<file path="src/rtl/alarm_pkg.sv">
// alarm_pkg: shared state encoding and time-of-day limits for the alarm block
package alarm_pkg;
    typedef enum logic [1:0] {
        IDLE    = 2'd0,
        ARMED   = 2'd1,
        RINGING = 2'd2,
        SNOOZE  = 2'd3
    } state_t;
    localparam int HR_MAX  = 23;
    localparam int MIN_MAX = 59;
endpackage

</file>
<file path="src/rtl/alarm_time_add.sv">
// alarm_time_add: hr:min plus a fixed minute offset (< 60) with minute and hour wrap
module alarm_time_add #(
    parameter int ADD_MIN = 5
) (
    input  logic [4:0] hr,
    input  logic [5:0] min,
    output logic [4:0] sum_hr,
    output logic [5:0] sum_min
);
    import alarm_pkg::*;
    logic [6:0] m;
    logic carry;
    always_comb begin
        m       = {1'b0, min} + 7'(ADD_MIN);
        carry   = m > 7'(MIN_MAX);
        sum_min = carry ? 6'(m - 7'(MIN_MAX + 1)) : m[5:0];
        sum_hr  = !carry ? hr : (hr == 5'(HR_MAX)) ? 5'd0 : hr + 5'd1;
    end
endmodule

</file>
<file path="src/rtl/alarm_ctrl.sv">
// alarm_ctrl: alarm clock controller with snooze, auto-stop and validated time load
module alarm_ctrl #(
    parameter int SNOOZE_MIN = 5,
    parameter int RING_SEC   = 60,
    parameter int MAX_SNOOZE = 3
) (
    input  logic       clk,
    input  logic       rst,
    input  logic [5:0] sec,
    input  logic [5:0] min,
    input  logic [4:0] hr,
    input  logic       set_en,
    input  logic [4:0] set_hr,
    input  logic [5:0] set_min,
    input  logic       arm,
    input  logic       snooze,
    input  logic       stop,
    output logic       buzz,
    output logic       armed,
    output logic [1:0] state,
    output logic [1:0] snooze_cnt,
    output logic [4:0] alm_hr,
    output logic [5:0] alm_min,
    output logic       set_err
);
    import alarm_pkg::*;
    localparam int RW = $clog2(RING_SEC + 1);
    localparam logic [RW-1:0] RING_MAX = RW'(RING_SEC);
    state_t st, st_nx;
    logic [5:0] prev_sec, snz_min, tgt_min;
    logic [4:0] snz_hr, tgt_hr;
    logic [RW-1:0] ring_cnt;
    logic sec_edge, load_ok, alm_hit, snz_hit, ring_done;
    logic clr_cnt, do_snz, ring_clr;
    alarm_time_add #(.ADD_MIN(SNOOZE_MIN)) u_add (
        .hr(hr), .min(min), .sum_hr(tgt_hr), .sum_min(tgt_min)
    );
    assign sec_edge  = sec != prev_sec;
    assign load_ok   = set_en && (st == IDLE || st == ARMED) && set_hr <= 5'(HR_MAX) && set_min <= 6'(MIN_MAX);
    // a coinciding load replaces the alarm time, so the old match must not fire
    assign alm_hit   = sec_edge && sec == 6'd0 && hr == alm_hr && min == alm_min && !load_ok;
    assign snz_hit   = sec_edge && sec == 6'd0 && hr == snz_hr && min == snz_min;
    assign ring_done = sec_edge && ring_cnt >= RING_MAX - RW'(1);
    assign buzz      = st == RINGING;
    assign armed     = st != IDLE;
    assign state     = st;
    always_comb begin
        st_nx    = st;
        clr_cnt  = 1'b0;
        do_snz   = 1'b0;
        ring_clr = 1'b0;
        if (!arm) begin
            st_nx   = IDLE;
            clr_cnt = 1'b1;
        end else begin
            case (st)
                IDLE:    st_nx = ARMED;
                ARMED:   if (alm_hit) begin
                    st_nx    = RINGING;
                    ring_clr = 1'b1;
                end
                RINGING: if (stop || (!(snooze && snooze_cnt < 2'(MAX_SNOOZE)) && ring_done)) begin
                    st_nx   = ARMED;
                    clr_cnt = 1'b1;
                end else if (snooze && snooze_cnt < 2'(MAX_SNOOZE)) begin
                    st_nx  = SNOOZE;
                    do_snz = 1'b1;
                end
                SNOOZE:  if (snz_hit) begin
                    st_nx    = RINGING;
                    ring_clr = 1'b1;
                end
                default: st_nx = IDLE;
            endcase
        end
    end
    always_ff @(posedge clk or posedge rst) begin
        if (rst) begin
            st         <= IDLE;
            prev_sec   <= '0;
            snooze_cnt <= '0;
            alm_hr     <= '0;
            alm_min    <= '0;
            snz_hr     <= '0;
            snz_min    <= '0;
            ring_cnt   <= '0;
            set_err    <= 1'b0;
        end else begin
            st         <= st_nx;
            prev_sec   <= sec;
            set_err    <= set_en && !load_ok;
            snooze_cnt <= clr_cnt ? 2'd0 : do_snz ? snooze_cnt + 2'd1 : snooze_cnt;
            if (load_ok) begin
                alm_hr  <= set_hr;
                alm_min <= set_min;
            end
            if (do_snz) begin
                snz_hr  <= tgt_hr;
                snz_min <= tgt_min;
            end
            if (ring_clr)
                ring_cnt <= '0;
            else if (st == RINGING && sec_edge && ring_cnt != RING_MAX)
                ring_cnt <= ring_cnt + RW'(1);
        end
    end
endmodule

</file>
<file path="config.mk">
export PLATFORM = asap7
export DESIGN_NAME = alarm_ctrl
export DESIGN_NICKNAME = d
export VERILOG_FILES = /design/src/rtl/alarm_pkg.sv /design/src/rtl/alarm_time_add.sv /design/src/rtl/alarm_ctrl.sv
export SDC_FILE = /design/constraint.sdc
export NUM_CORES = 1
export LEC_CHECK = 0
export BUFFER_PORTS_ARGS = -buffer_cell BUFx2_ASAP7_75t_R
export CAP_MARGIN = 25
export CORE_MARGIN = 1
export CORE_UTILIZATION = 51
export CORNER = TC
export DETAILED_ROUTE_END_ITERATION = 6
export PLACE_DENSITY = 0.75
export SLEW_MARGIN = 20
export SYNTH_ARGS = -nofsm -noshare
export SYNTH_HDL_FRONTEND = slang
export SYNTH_SLANG_ARGS = --single-unit
export TNS_END_PERCENT = 5
</file>
<file path="constraint.sdc">
# times in ps, capacitances in fF
create_clock -name clk -period 310 [get_ports clk]
set_input_delay 15.5 -clock clk [delete_from_list [all_inputs] [get_ports clk]]
set_output_delay 15.5 -clock clk [all_outputs]
set_load 2 [all_outputs]
</file>
==> Word-level counts from Yosys, hierarchy flattened <==
Cells that the tools add are included.
{ "classes": {"reduce_logical": 25, "n_mux": 24, "n_lt_le_gt_ge": 5, "n_eq_ne": 13, "n_addsub": 5} }
{ "ops": {"columns": ["cell", "n"], "rows": [
  ["6-bit two-way mux", 3],
  ["1-bit logical AND", 15],
  ["2-bit two-way mux", 7],
  ["6-bit equality test", 2],
  ["5-bit equality test", 2],
  ["1-bit two-way mux", 10],
  ["5-bit two-way mux", 2],
  ["2-bit case mux with 4 select lines", 1],
  ["6-bit by 3-bit adder with 7-bit output, second input constant", 1],
  ["7-bit by 6-bit greater-than comparator with 1-bit output, second input constant", 1],
  ["6-bit by 1-bit adder with 6-bit output, second input constant", 1],
  ["6-bit greater-or-equal comparator, second input constant", 1],
  ["6-bit <= comparator, second input constant", 1],
  ["6-bit logical NOT", 1],
  ["3-bit inequality test, second input constant", 2],
  ["6-bit inequality test", 1],
  ["6-bit inequality test, second input constant", 1],
  ["2-bit nonzero test", 3],
  ["6-bit subtractor, second input constant", 1],
  ["5-bit by 1-bit adder with 5-bit output, second input constant", 1],
  ["5-bit equality test, second input constant", 1],
  ["5-bit <= comparator, second input constant", 1],
  ["2-bit equality test, second input constant", 2],
  ["4-bit by 2-bit inequality test with 1-bit output, second input constant", 1],
  ["other kinds (8)", 10]
]} }
{ "totals": {"regBits": 39, "output_inout_bits": 18} }

==> Logic depth before layout (Yosys ltp) <==
Gate-level depths: netlist of the first run.
{ "logic_depth": {"depth_word": 11, "mapped_depth": 7} }

==> By module <==
From an unflattened synthesis of the first run, not the netlist that was laid out.
{ "unflattened": {"hier_cells": 236, "hier_area_um2": 35.502} }
{ "modules_own_cells": {"columns": ["module", "cells_per_inst", "n_inst", "area_per_inst_um2"], "rows": [
  ["alarm_ctrl", 199, 1, 31.580],
  ["alarm_time_add", 37, 1, 3.922]
]} }

==> Worst setup path before layout of the first run <==
No wires, ideal clock.
{ "synth_timing": {"kind": "flip-flop to flip-flop", "start": "register st[1], in the netlist state[1]", "end": "register snz_hr[0]", "path_buffers": 2, "synth_period_minus_slack_ps": 263.0, "path_slack_ps": 47.0, "arrival_time_ps": 244.2, "required_time_ps": 291.2, "stages_incl_launch_ff": 8, "setup_ps": 18.8, "cell_sequence": "DFFASRHQNx1 > INVx2 > NAND2x1 > OR4x1 > BUFx3 > BUFx6f > NAND2x1 > OA21x2"} }
{ "synth_via": {"elab_chain_cells": 3} }
{ "synth_rtl": {"columns": ["item", "line_no", "rtl"], "rows": [
  ["from (decl)", "alarm_ctrl.sv:29", "state_t st, st_nx;"],
  ["from (signal assigned)", "alarm_ctrl.sv:89", "st <= st_nx;"],
  ["2-bit equality test", "alarm_ctrl.sv:56", "case (st)"],
  ["1-bit two-way mux", "alarm_ctrl.sv:56", null],
  ["1-bit two-way mux", "alarm_ctrl.sv:52", "if (!arm) begin"],
  ["to (signal assigned)", "alarm_ctrl.sv:98", "snz_hr <= tgt_hr;"],
  ["to (decl)", "alarm_ctrl.sv:31", "logic [4:0] snz_hr, tgt_hr;"]
]} }
Every way passes these cells.
A chain may end at the register's enable or synchronous reset.

==> Final worst setup path of the first run <==
{ "layout_timing": {"start": "register st[1], in the netlist state[1]", "end": "register snz_min[2]"} }
{ "layout_via": {"elab_chain_cells": 3} }
{ "layout_rtl": {"columns": ["item", "line_no", "rtl"], "rows": [
  ["2-bit equality test", "alarm_ctrl.sv:56", null],
  ["1-bit two-way mux", "alarm_ctrl.sv:56", null],
  ["1-bit two-way mux", "alarm_ctrl.sv:52", null],
  ["to (signal assigned)", "alarm_ctrl.sv:99", "snz_min <= tgt_min;"],
  ["to (decl)", "alarm_ctrl.sv:30", "logic [5:0] prev_sec, snz_min, tgt_min;"]
]} }
Every way passes these cells.

==> metrics, run 1 <==
status=finished clean; final wirelength=683 µm; critical path capture point type=flip-flop; critical path required time=350 ps; Synth area leader=DFFASRHQNx1; total number of vias=2678; slew at the pin with the worst max-slew slack=121.2 ps; element type at the critical path start=flip-flop; DR pass1 iterations=4; critical path class=flip-flop to flip-flop; Max Cap Viol=0; top-area cell type share of the netlist area=41.20%; number of diodes=0; crit path to=snz_min[2]; die height=10.39 µm; M4 Wirelength=61 µm; internal power=193.4 µW; # rows=30; die area=107.9 µm²; multi-input logic area=18.62 µm²; R2R Setup Slk=40 ps; largest net degree at the start of global routing=40; # nets final=415; Total Neg Setup Slack=0 ps; crit path launch=state[1]; Overflow after GRT=0; top post-synthesis cells by area=DFFASRHQNx1 (41%), XOR2x2 (13%), OA21x2 (6.3%); core area=67.36 µm²; Comb power frac=30.2%; maximum fanout along the worst path=8; largest family of logic cells by synthesized area=simple AND/OR/NAND/NOR gates; Final ANT Viol Nets=0; post-synth cell types=35; DP Worst Slack=50.59 ps; synthesized cell area=35.88 µm²; Final Critical Period=269.9 ps; max-slew violations=0; adder-cell share of the synthesized area=0%; asr flop ratio synth=100.0%; fmax=3705 MHz; Yosys warning total=1; R2R cell count=6; Top Ports=52; placer congestion estimate=0.5670; Clock transition at path regs=40 ps; clock share of power=25.0%; Power Density=6307 nW/µm²; register area share after synthesis=41.20%; M3 routed WL=340 µm; FF/Latch Area=14.78 µm²; wl on M2=244 µm; VDD IR-drop max=1.940 mV; synthesized area per cell=0.1501 µm²; RSZ-0062 raised after global routing=false; Final Hold Fails=0; Routed WL per cell=1.545 µm; Global Route Usage Sum=8.109%; Cells after Synth=239; WP data arrival=310 ps; final number of setup-violating endpoints=0; Initial Util=53.27%; vias in the first global route=2581; area delta synth->final=29.87%; Worst Hold Class=input pin to flip-flop; layout cell share with drive strength beyond 1=49.21%; sw power=100.4 µW; sequential power share=44.8%; Worst R2R End=snz_min[2]; Die Wd=10.39 µm; DRC Markers=0; H-tree Lvls=2; DR iter-0 viols=30; XOR/XNOR Fraction of Synth Area=15.32%; clock tree buffer depth=2; clock latency at the later pin of the worst-skew pair=56 ps; Setup WS post-layout=40.09 ps; R2R Path Start=state[1]; Detailed Place HPWL=510.7 µm; Sw Share=34.17%; CTS tree=done; clk_skew=6.251 ps; Via density=6.059; commonest non-fill, non-tap cell in the layout=BUFx2; first-pass GRT wire length=1.136 mm; crit share post-route=87.07%; Leak Pwr=33.65 nW; Compound-Gate Fraction of Synth Area=16.62%; Setup Buffers After CTS=0; root buf cell=BUFx2; main flop type after synthesis=DFFASRHQNx1; simple-gate share of the synthesized area=19.95%; worst hold path depth=4; most frequent cells in the layout=BUFx2 (109), DFFASRHQNx1 (39), TIEHIx1 (39); Slew headroom=62.11%; FF+latch count, synth=39; port buffer count=51; CTS resizes=0; Num CTS Buffers=5; Clock Sinks=39; layout filler cell count=360
-- power by group through the flow --
stage	sequential [mW]	clock (mW)	combinational (mW)
floorplan	0.135	0	0.0582
global placement	0.136	0	0.0765
detailed placement	0.136	0	0.0769
CTS	0.132	0.0740	0.0881
global route	0.132	0.0784	0.0931
finish	0.132	0.0734	0.0888
-- critical path, cell delays in order, from the launching register on --
cell and delay (ps):
DFFASRHQNx1 87, INVx2 23, NAND2x1 25, OR4x1 50
BUFx3 31, NAND2x1 14, OA21x2 23
-- metrics by stage --
stage | cell area, µm² | hold WS, ps | power (mW) | cells | utilization [%]
3_3_place_gp | 42.14 | 24.77 | 0.2123 | 381 | 62.55
5_1_grt | 46.60 | 0.3712 | 0.3037 | 442 | 69.18
2_1_floorplan | 37.54 | 5.124 | 0.1930 | 277 | -
6_report | 46.60 | 2.145 | 0.2939 | 442 | 69.18
4_1_cts | 46.45 | 1.203 | 0.2938 | 440 | 68.96
3_5_place_dp | 42.14 | 25.06 | 0.2128 | 381 | 62.55
-- what timing repair did --
action / 4_1_cts / 5_1_grt
setup endpoints to repair: 0 / 0
hold buffers: 51 / 2
endpoints found under the hold margin: 64 / 1
-- worst min path at each step --
stage | from | to | slack [ps]
after floorplan | sec[0] | prev_sec[0] | 5
after global placement | sec[1] | prev_sec[1] | 25
after detailed placement | sec[1] | prev_sec[1] | 25
after CTS | stop | state[0] | 1
after global routing | min[1] | snz_min[1] | 0.4
final | min[1] | snz_min[1] | 2
-- cell type report --
type | instances | area share [%]
tie cells | 39 | 3.661
well taps | 60 | 3.755
multi-input cells | 161 | 39.96
clock inverters | 3 | 0.5006
inverters | 27 | 2.597
repair buffers | 108 | 17.02
clock buffers | 5 | 0.7822
flip-flops and latches | 39 | 31.73
-- routing by layer --
layer / vias to the layer above / track usage [%] / share of wire, %
M7: - / 0 / 0
M6: 0 / 0 / 0
M5: 0 / 3.559 / 5.3
M4: 36 / 2.678 / 8.9
M3: 155 / 16.56 / 50
M2: 1442 / 16.77 / 36
M1: 1045 / - / -
-- Yosys cell counts (3+ instances only) --
library cell  count
AOI21x1           7
NOR2x1            6
OAI21x1           5
AND3x1            7
INVx1            25
OR3x1             7
XNOR2x2           3
BUFx3             3
OA21x2           22
AND2x2            7
DFFASRHQNx1      39
BUFx6f            4
OR4x1             3
OA211x2           3
XOR2x1            3
AO21x1            5
AOI22x1           3
NAND2x1          21
XOR2x2           28
OR2x2             5
AND4x1           15
-- cells by family (layout without fill, tap and decap cells) --
kind of cell / count (synthesis) / after routing
buffers and inverters: 38 / 143
and+or+nand+nor: 75 / 75
AOI/OAI and AO/OA: 52 / 52
other: 1 / 39
DFF: 39 / 39
xor gates and xnor gates: 34 / 34
-- registers in the layout, indices dropped and copies added, names as in the netlist --
| register | count |
|---|---|
| snz_hr | 5 |
| prev_sec | 6 |
| alm_hr | 5 |
| set_err | 1 |
| snz_min | 6 |
| state | 2 |
| alm_min | 6 |
| ring_cnt | 6 |
| snooze_cnt | 2 |
(Power assumes the default switching activity.)
==> inputs of run 2 (changes only) <==
==> constraint.sdc (replaced) <==
# times in ps, capacitances in fF
create_clock -name clk -period 310 [get_ports clk]
set_input_delay 46.5 -clock clk [delete_from_list [all_inputs] [get_ports clk]]
set_output_delay 46.5 -clock clk [all_outputs]
set_load 2 [all_outputs]
==> metrics, run 2 (synthesis results as in run 1) <==
status=finished clean (unchanged); max-slew violations=0 (unchanged); critical path class=flip-flop to output pin (was flip-flop to flip-flop); most frequent cells in the layout=BUFx2 (62), DFFASRHQNx1 (39), TIEHIx1 (39) (was BUFx2 (109), DFFASRHQNx1 (39), TIEHIx1 (39)); element type at the critical path start=flip-flop (unchanged); Power Density=6925 nW/µm² (was 6307 nW/µm²); Num CTS Buffers=5 (unchanged); largest net degree at the start of global routing=40 (unchanged); Via density=6.084 (was 6.059); CTS tree=done (unchanged); final number of setup-violating endpoints=0 (unchanged); RSZ-0062 raised after global routing=false (unchanged); fmax=3644 MHz (was 3705 MHz); # rows=30 (unchanged); Top Ports=52 (unchanged); DR iter-0 viols=32 (was 30); CP max stage cell=DFFASRHQNx1 (unchanged); Clock transition at path regs=38 ps (was 40 ps); Die Wd=10.39 µm (unchanged); FF/Latch Area=14.78 µm² (unchanged); M4 Wirelength=53 µm (was 61 µm); multi-input logic area=18.62 µm² (unchanged); die height=10.39 µm (unchanged); Final ANT Viol Nets=0 (unchanged); maximum fanout along the worst path=6 (was 8); clk_skew=5.693 ps (was 6.251 ps); Hold WS=5.690 ps (was 2.145 ps); CP peak stage delay=81 ps (was 87 ps); DR pass1 iterations=4 (unchanged); Top delay family on crit path=flip-flops (was simple AND/OR/NAND/NOR gates); DRC Markers=0 (unchanged); Overflow after GRT=0 (unchanged); Final Critical Period=274.4 ps (was 269.9 ps); clock latency at the later pin of the worst-skew pair=55 ps (was 56 ps); layout filler cell count=390 (was 360); Final Hold Fails=0 (unchanged); CTS resizes=0 (unchanged); VDD IR-drop max=1.773 mV (was 1.940 mV); H-tree Lvls=2 (unchanged); WP data arrival=228 ps (was 310 ps); root buf cell=BUFx2 (unchanged); slew at the pin with the worst max-slew slack=118.9 ps (was 121.2 ps); area delta synth->final=20.93% (was 29.87%); Slew headroom=62.85% (was 62.11%); Total Neg Setup Slack=0 ps (unchanged); Global Route Usage Sum=7.367% (was 8.109%); total number of vias=2403 (was 2678); commonest non-fill, non-tap cell in the layout=BUFx2 (unchanged); die area=107.9 µm² (unchanged); layout cell share with drive strength beyond 1=42.09% (was 49.21%); vias in the first global route=2344 (was 2581); Max Cap Viol=0 (unchanged); Crit path buffers/inverters=2 (unchanged); critical path required time=264 ps (was 350 ps); port buffer count=51 (unchanged); wl on M2=243 µm (was 244 µm); Initial Util=53.27% (unchanged); Setup Buffers After CTS=0 (unchanged); core area=67.36 µm² (unchanged); placer congestion estimate=0.5527 (was 0.5670); clock tree buffer depth=2 (unchanged); # nets final=368 (was 415); Worst Hold Class=input pin to flip-flop (unchanged); critical path capture point type=output pin (was flip-flop); Detailed Place HPWL=498 µm (was 510.7 µm); critical path cell sequence=NAND2x1, INVx2, BUFx2 (was INVx2, NAND2x1, OR4x1, BUFx3, NAND2x1, OA21x2); CTS Hold Buffers Added=6 (was 51); crit share post-route=88.52% (was 87.07%); first-pass GRT wire length=1.036 mm (was 1.136 mm); final wirelength=619 µm (was 683 µm); M3 routed WL=289 µm (was 340 µm); Routed WL per cell=1.567 µm (was 1.545 µm); Leak Pwr=30.80 nW (was 33.65 nW); Clock Sinks=39 (unchanged); number of diodes=0 (unchanged)
==> run 2: final timing paths <==
path	from	to	slack (ps)	cells after the start
setup / recovery	state[0]	buzz	36	3
hold / removal	set_en	set_err	6	2
setup reg to reg	prev_sec[4]	ring_cnt[2]	42	5
hold reg to reg	snz_min[5]	snz_min[5]	57	1
max in group asynchronous	rst	snooze_cnt[0]	250	3
min in group asynchronous	rst	prev_sec[4]	22	3
==> run 2: area by class of cell <==
type                       count  share of cell area, %
sequential                    39                  34.07
inverter                      27                  2.789
multi-input combinational    161                  42.91
tap                           60                  4.032
clock buffer                   7                  1.714
tie                           39                  3.931
timing repair buffer          61                  10.38
clock inverter                 1                 0.1680
==> run 2: through the flow <==
step | setup slack [ps] | instances | power [mW] | area (µm²) | utilization (%)
floorplan | 47.02 | 277 | 0.1930 | 37.54 | -
global placement | 46.68 | 381 | 0.2120 | 42.14 | 62.55
detailed placement | 41.79 | 381 | 0.2126 | 42.14 | 62.55
CTS | 35.52 | 395 | 0.3025 | 43.39 | 64.42
global route | 25.51 | 395 | 0.3104 | 43.39 | 64.42
finish | 35.58 | 395 | 0.3005 | 43.39 | 64.42
==> run 2: power breakdown <==
part	switching [mW]	leakage [nW]	total (mW)	internal, mW
Clock	0.0490	0.964	0.0910	0.0420
Combinational	0.0365	22.7	0.0778	0.0413
Sequential	0.00803	7.12	0.132	0.124
==> run 2: metal layers <==
| metal | vias up | share of wire, % | track usage (%) |
|---|---|---|---|
| M2 | 1305 | 39 | 16.32 |
| M4 | 36 | 8.6 | 3.012 |
| M1 | 950 | - | - |
| M3 | 112 | 47 | 13.78 |
| M5 | 0 | 5.3 | 3.133 |
| M6 | 0 | 0 | 0 |
| M7 | - | 0 | 0 |
==> inputs of run 3 (changes only) <==
clock period = 291 ps   (was 310 ps; I/O delays follow)
==> metrics, run 3 (synthesis results as in run 1) <==
status=finished clean (unchanged); Total Neg Setup Slack=0 ps (unchanged); Clock transition at path regs=36 ps (was 38 ps); clk_skew=5.160 ps (was 5.693 ps); Worst Hold Class=input pin to flip-flop (unchanged); slew at the pin with the worst max-slew slack=132.8 ps (was 118.9 ps); vias in the first global route=2424 (was 2344); crit share post-route=92.26%; largest net degree at the start of global routing=25 (was 40); Final ANT Viol Nets=0 (unchanged); crit path launch=state[0] (unchanged); max-slew violations=0 (unchanged); Slew headroom=58.50% (was 62.85%); fmax=3725 MHz; placer congestion estimate=0.5537 (was 0.5527); port buffer count=51 (unchanged); first-pass GRT wire length=1.081 mm (was 1.036 mm); Final Hold Fails=0 (unchanged); final cell count without fillers=398 (was 395); Num CTS Buffers=5 (unchanged); final wirelength=630 µm (was 619 µm); die area=107.9 µm² (unchanged); root buf cell=BUFx2 (unchanged); DR iter-0 viols=28 (was 32); maximum fanout along the worst path=6 (unchanged); layout filler cell count=374 (was 390); critical path cell sequence=NAND2x1, INVx2, BUFx2 (unchanged); total power=335.8 µW (was 300.5 µW); hold_sp=set_min[5] (was set_en); Initial Util=53.27% (unchanged); # rows=30 (unchanged); Routed WL per cell=1.583 µm (was 1.567 µm); # nets final=371 (was 368); core area=67.36 µm² (unchanged); VDD IR-drop max=2.815 mV (was 1.773 mV); Die Wd=10.39 µm (unchanged); Overflow after GRT=0 (unchanged); M4 Wirelength=48 µm (was 53 µm); Clock Sinks=39 (unchanged); critical path capture point type=output pin (unchanged); Global Route Usage Sum=7.632% (was 7.367%); M3 routed WL=302 µm (was 289 µm); Leak Pwr=31.67 nW (was 30.80 nW); critical path class=flip-flop to output pin (unchanged); total number of vias=2438 (was 2403); Top Metal Used=M5 (unchanged); DRC Markers=0 (unchanged); Via density=6.126 (was 6.084); WP data arrival=225 ps (was 228 ps); CTS tree=done (unchanged); Max Cap Viol=0 (unchanged); Top delay family on crit path=flip-flops (unchanged); Final Critical Period=268.5 ps; RSZ-0062 raised after global routing=false (unchanged); Top Ports=52 (unchanged); DR pass1 iterations=3 (was 4); final number of setup-violating endpoints=0 (unchanged); CP max stage cell=DFFASRHQNx1 (unchanged); clock tree buffer depth=2 (unchanged); Power Density=7657 nW/µm² (was 6925 nW/µm²); dpl cells=383 (was 381); Crit path buffers/inverters=2 (unchanged); R2R Path Start=snooze_cnt[0] (was prev_sec[4]); Setup Buffers After CTS=0 (unchanged); commonest non-fill, non-tap cell in the layout=BUFx2 (unchanged); element type at the critical path start=flip-flop (unchanged); wl on M2=249 µm (was 243 µm); number of diodes=0 (unchanged); area delta synth->final=22.23% (was 20.93%); clock latency at the later pin of the worst-skew pair=54 ps (was 55 ps); H-tree Lvls=2 (unchanged); critical path required time=247 ps (was 264 ps); layout cell share with drive strength beyond 1=42.60% (was 42.09%); Detailed Place HPWL=507.5 µm (was 498 µm); CP peak stage delay=80 ps (was 81 ps); most frequent cells in the layout=BUFx2 (63), DFFASRHQNx1 (39), TIEHIx1 (39) (was BUFx2 (62), DFFASRHQNx1 (39), TIEHIx1 (39)); die height=10.39 µm (unchanged); CTS resizes=0 (unchanged)
[run 3: report_power, final]
part	internal (mW)	leakage, nW	switching (mW)
Clock	0.0605	1.26	0.0515
Combinational	0.0444	23.3	0.0392
Sequential	0.132	7.12	0.00846
[run 3: path summary, 6_finish.rpt]
check	end	slack (ps)	cells after the start
max	buzz	23	3
max in group asynchronous	ring_cnt[2]	191	3
min	alm_min[5]	4	3
min in group asynchronous	prev_sec[1]	14	2
min reg2reg	snz_min[4]	57	1
max reg2reg	snz_min[3]	25	6
[run 3: tightest hold or removal path: stages]
cell     delay, ps
BUFx2           16
INVx1            9
AOI22x1          9
[run 3: metal layers]
| layer | up-vias | GRT usage, % |
|---|---|---|
| M7 | - | 0 |
| M6 | 0 | 0 |
| M5 | 0 | 2.631 |
| M4 | 33 | 2.938 |
| M3 | 110 | 14.52 |
| M2 | 1338 | 17.34 |
| M1 | 957 | - |
[run 3: repair_timing]
item | in CTS | in global routing
hold endpoints to repair | 6 | 1
setup endpoints to repair | 0 | 0
hold buffers | 6 | 1
[run 3: layout make-up]
type                       count  area, µm²  share of cell area (%)
multi-input combinational    161      18.62                   42.45
sequential                    39      14.78                   33.71
tap                           60      1.750                   3.989
clock buffer                   8     0.9769                   2.227
tie                           39      1.706                   3.890
inverter                      27      1.210                   2.759
timing repair buffer          64      4.811                   10.97
[run 3: through the flow]
step	setup WS (ps)	area [µm²]	hold WS, ps	utilization (%)
2_1_floorplan	28.02	37.54	33.27	-
3_3_place_gp	30.23	42.37	52.92	62.90
3_5_place_dp	27.16	42.37	53.04	62.90
4_1_cts	22.37	43.78	2.630	65.00
5_1_grt	11.69	43.86	0.5860	65.11
6_report	22.53	43.86	3.641	65.11
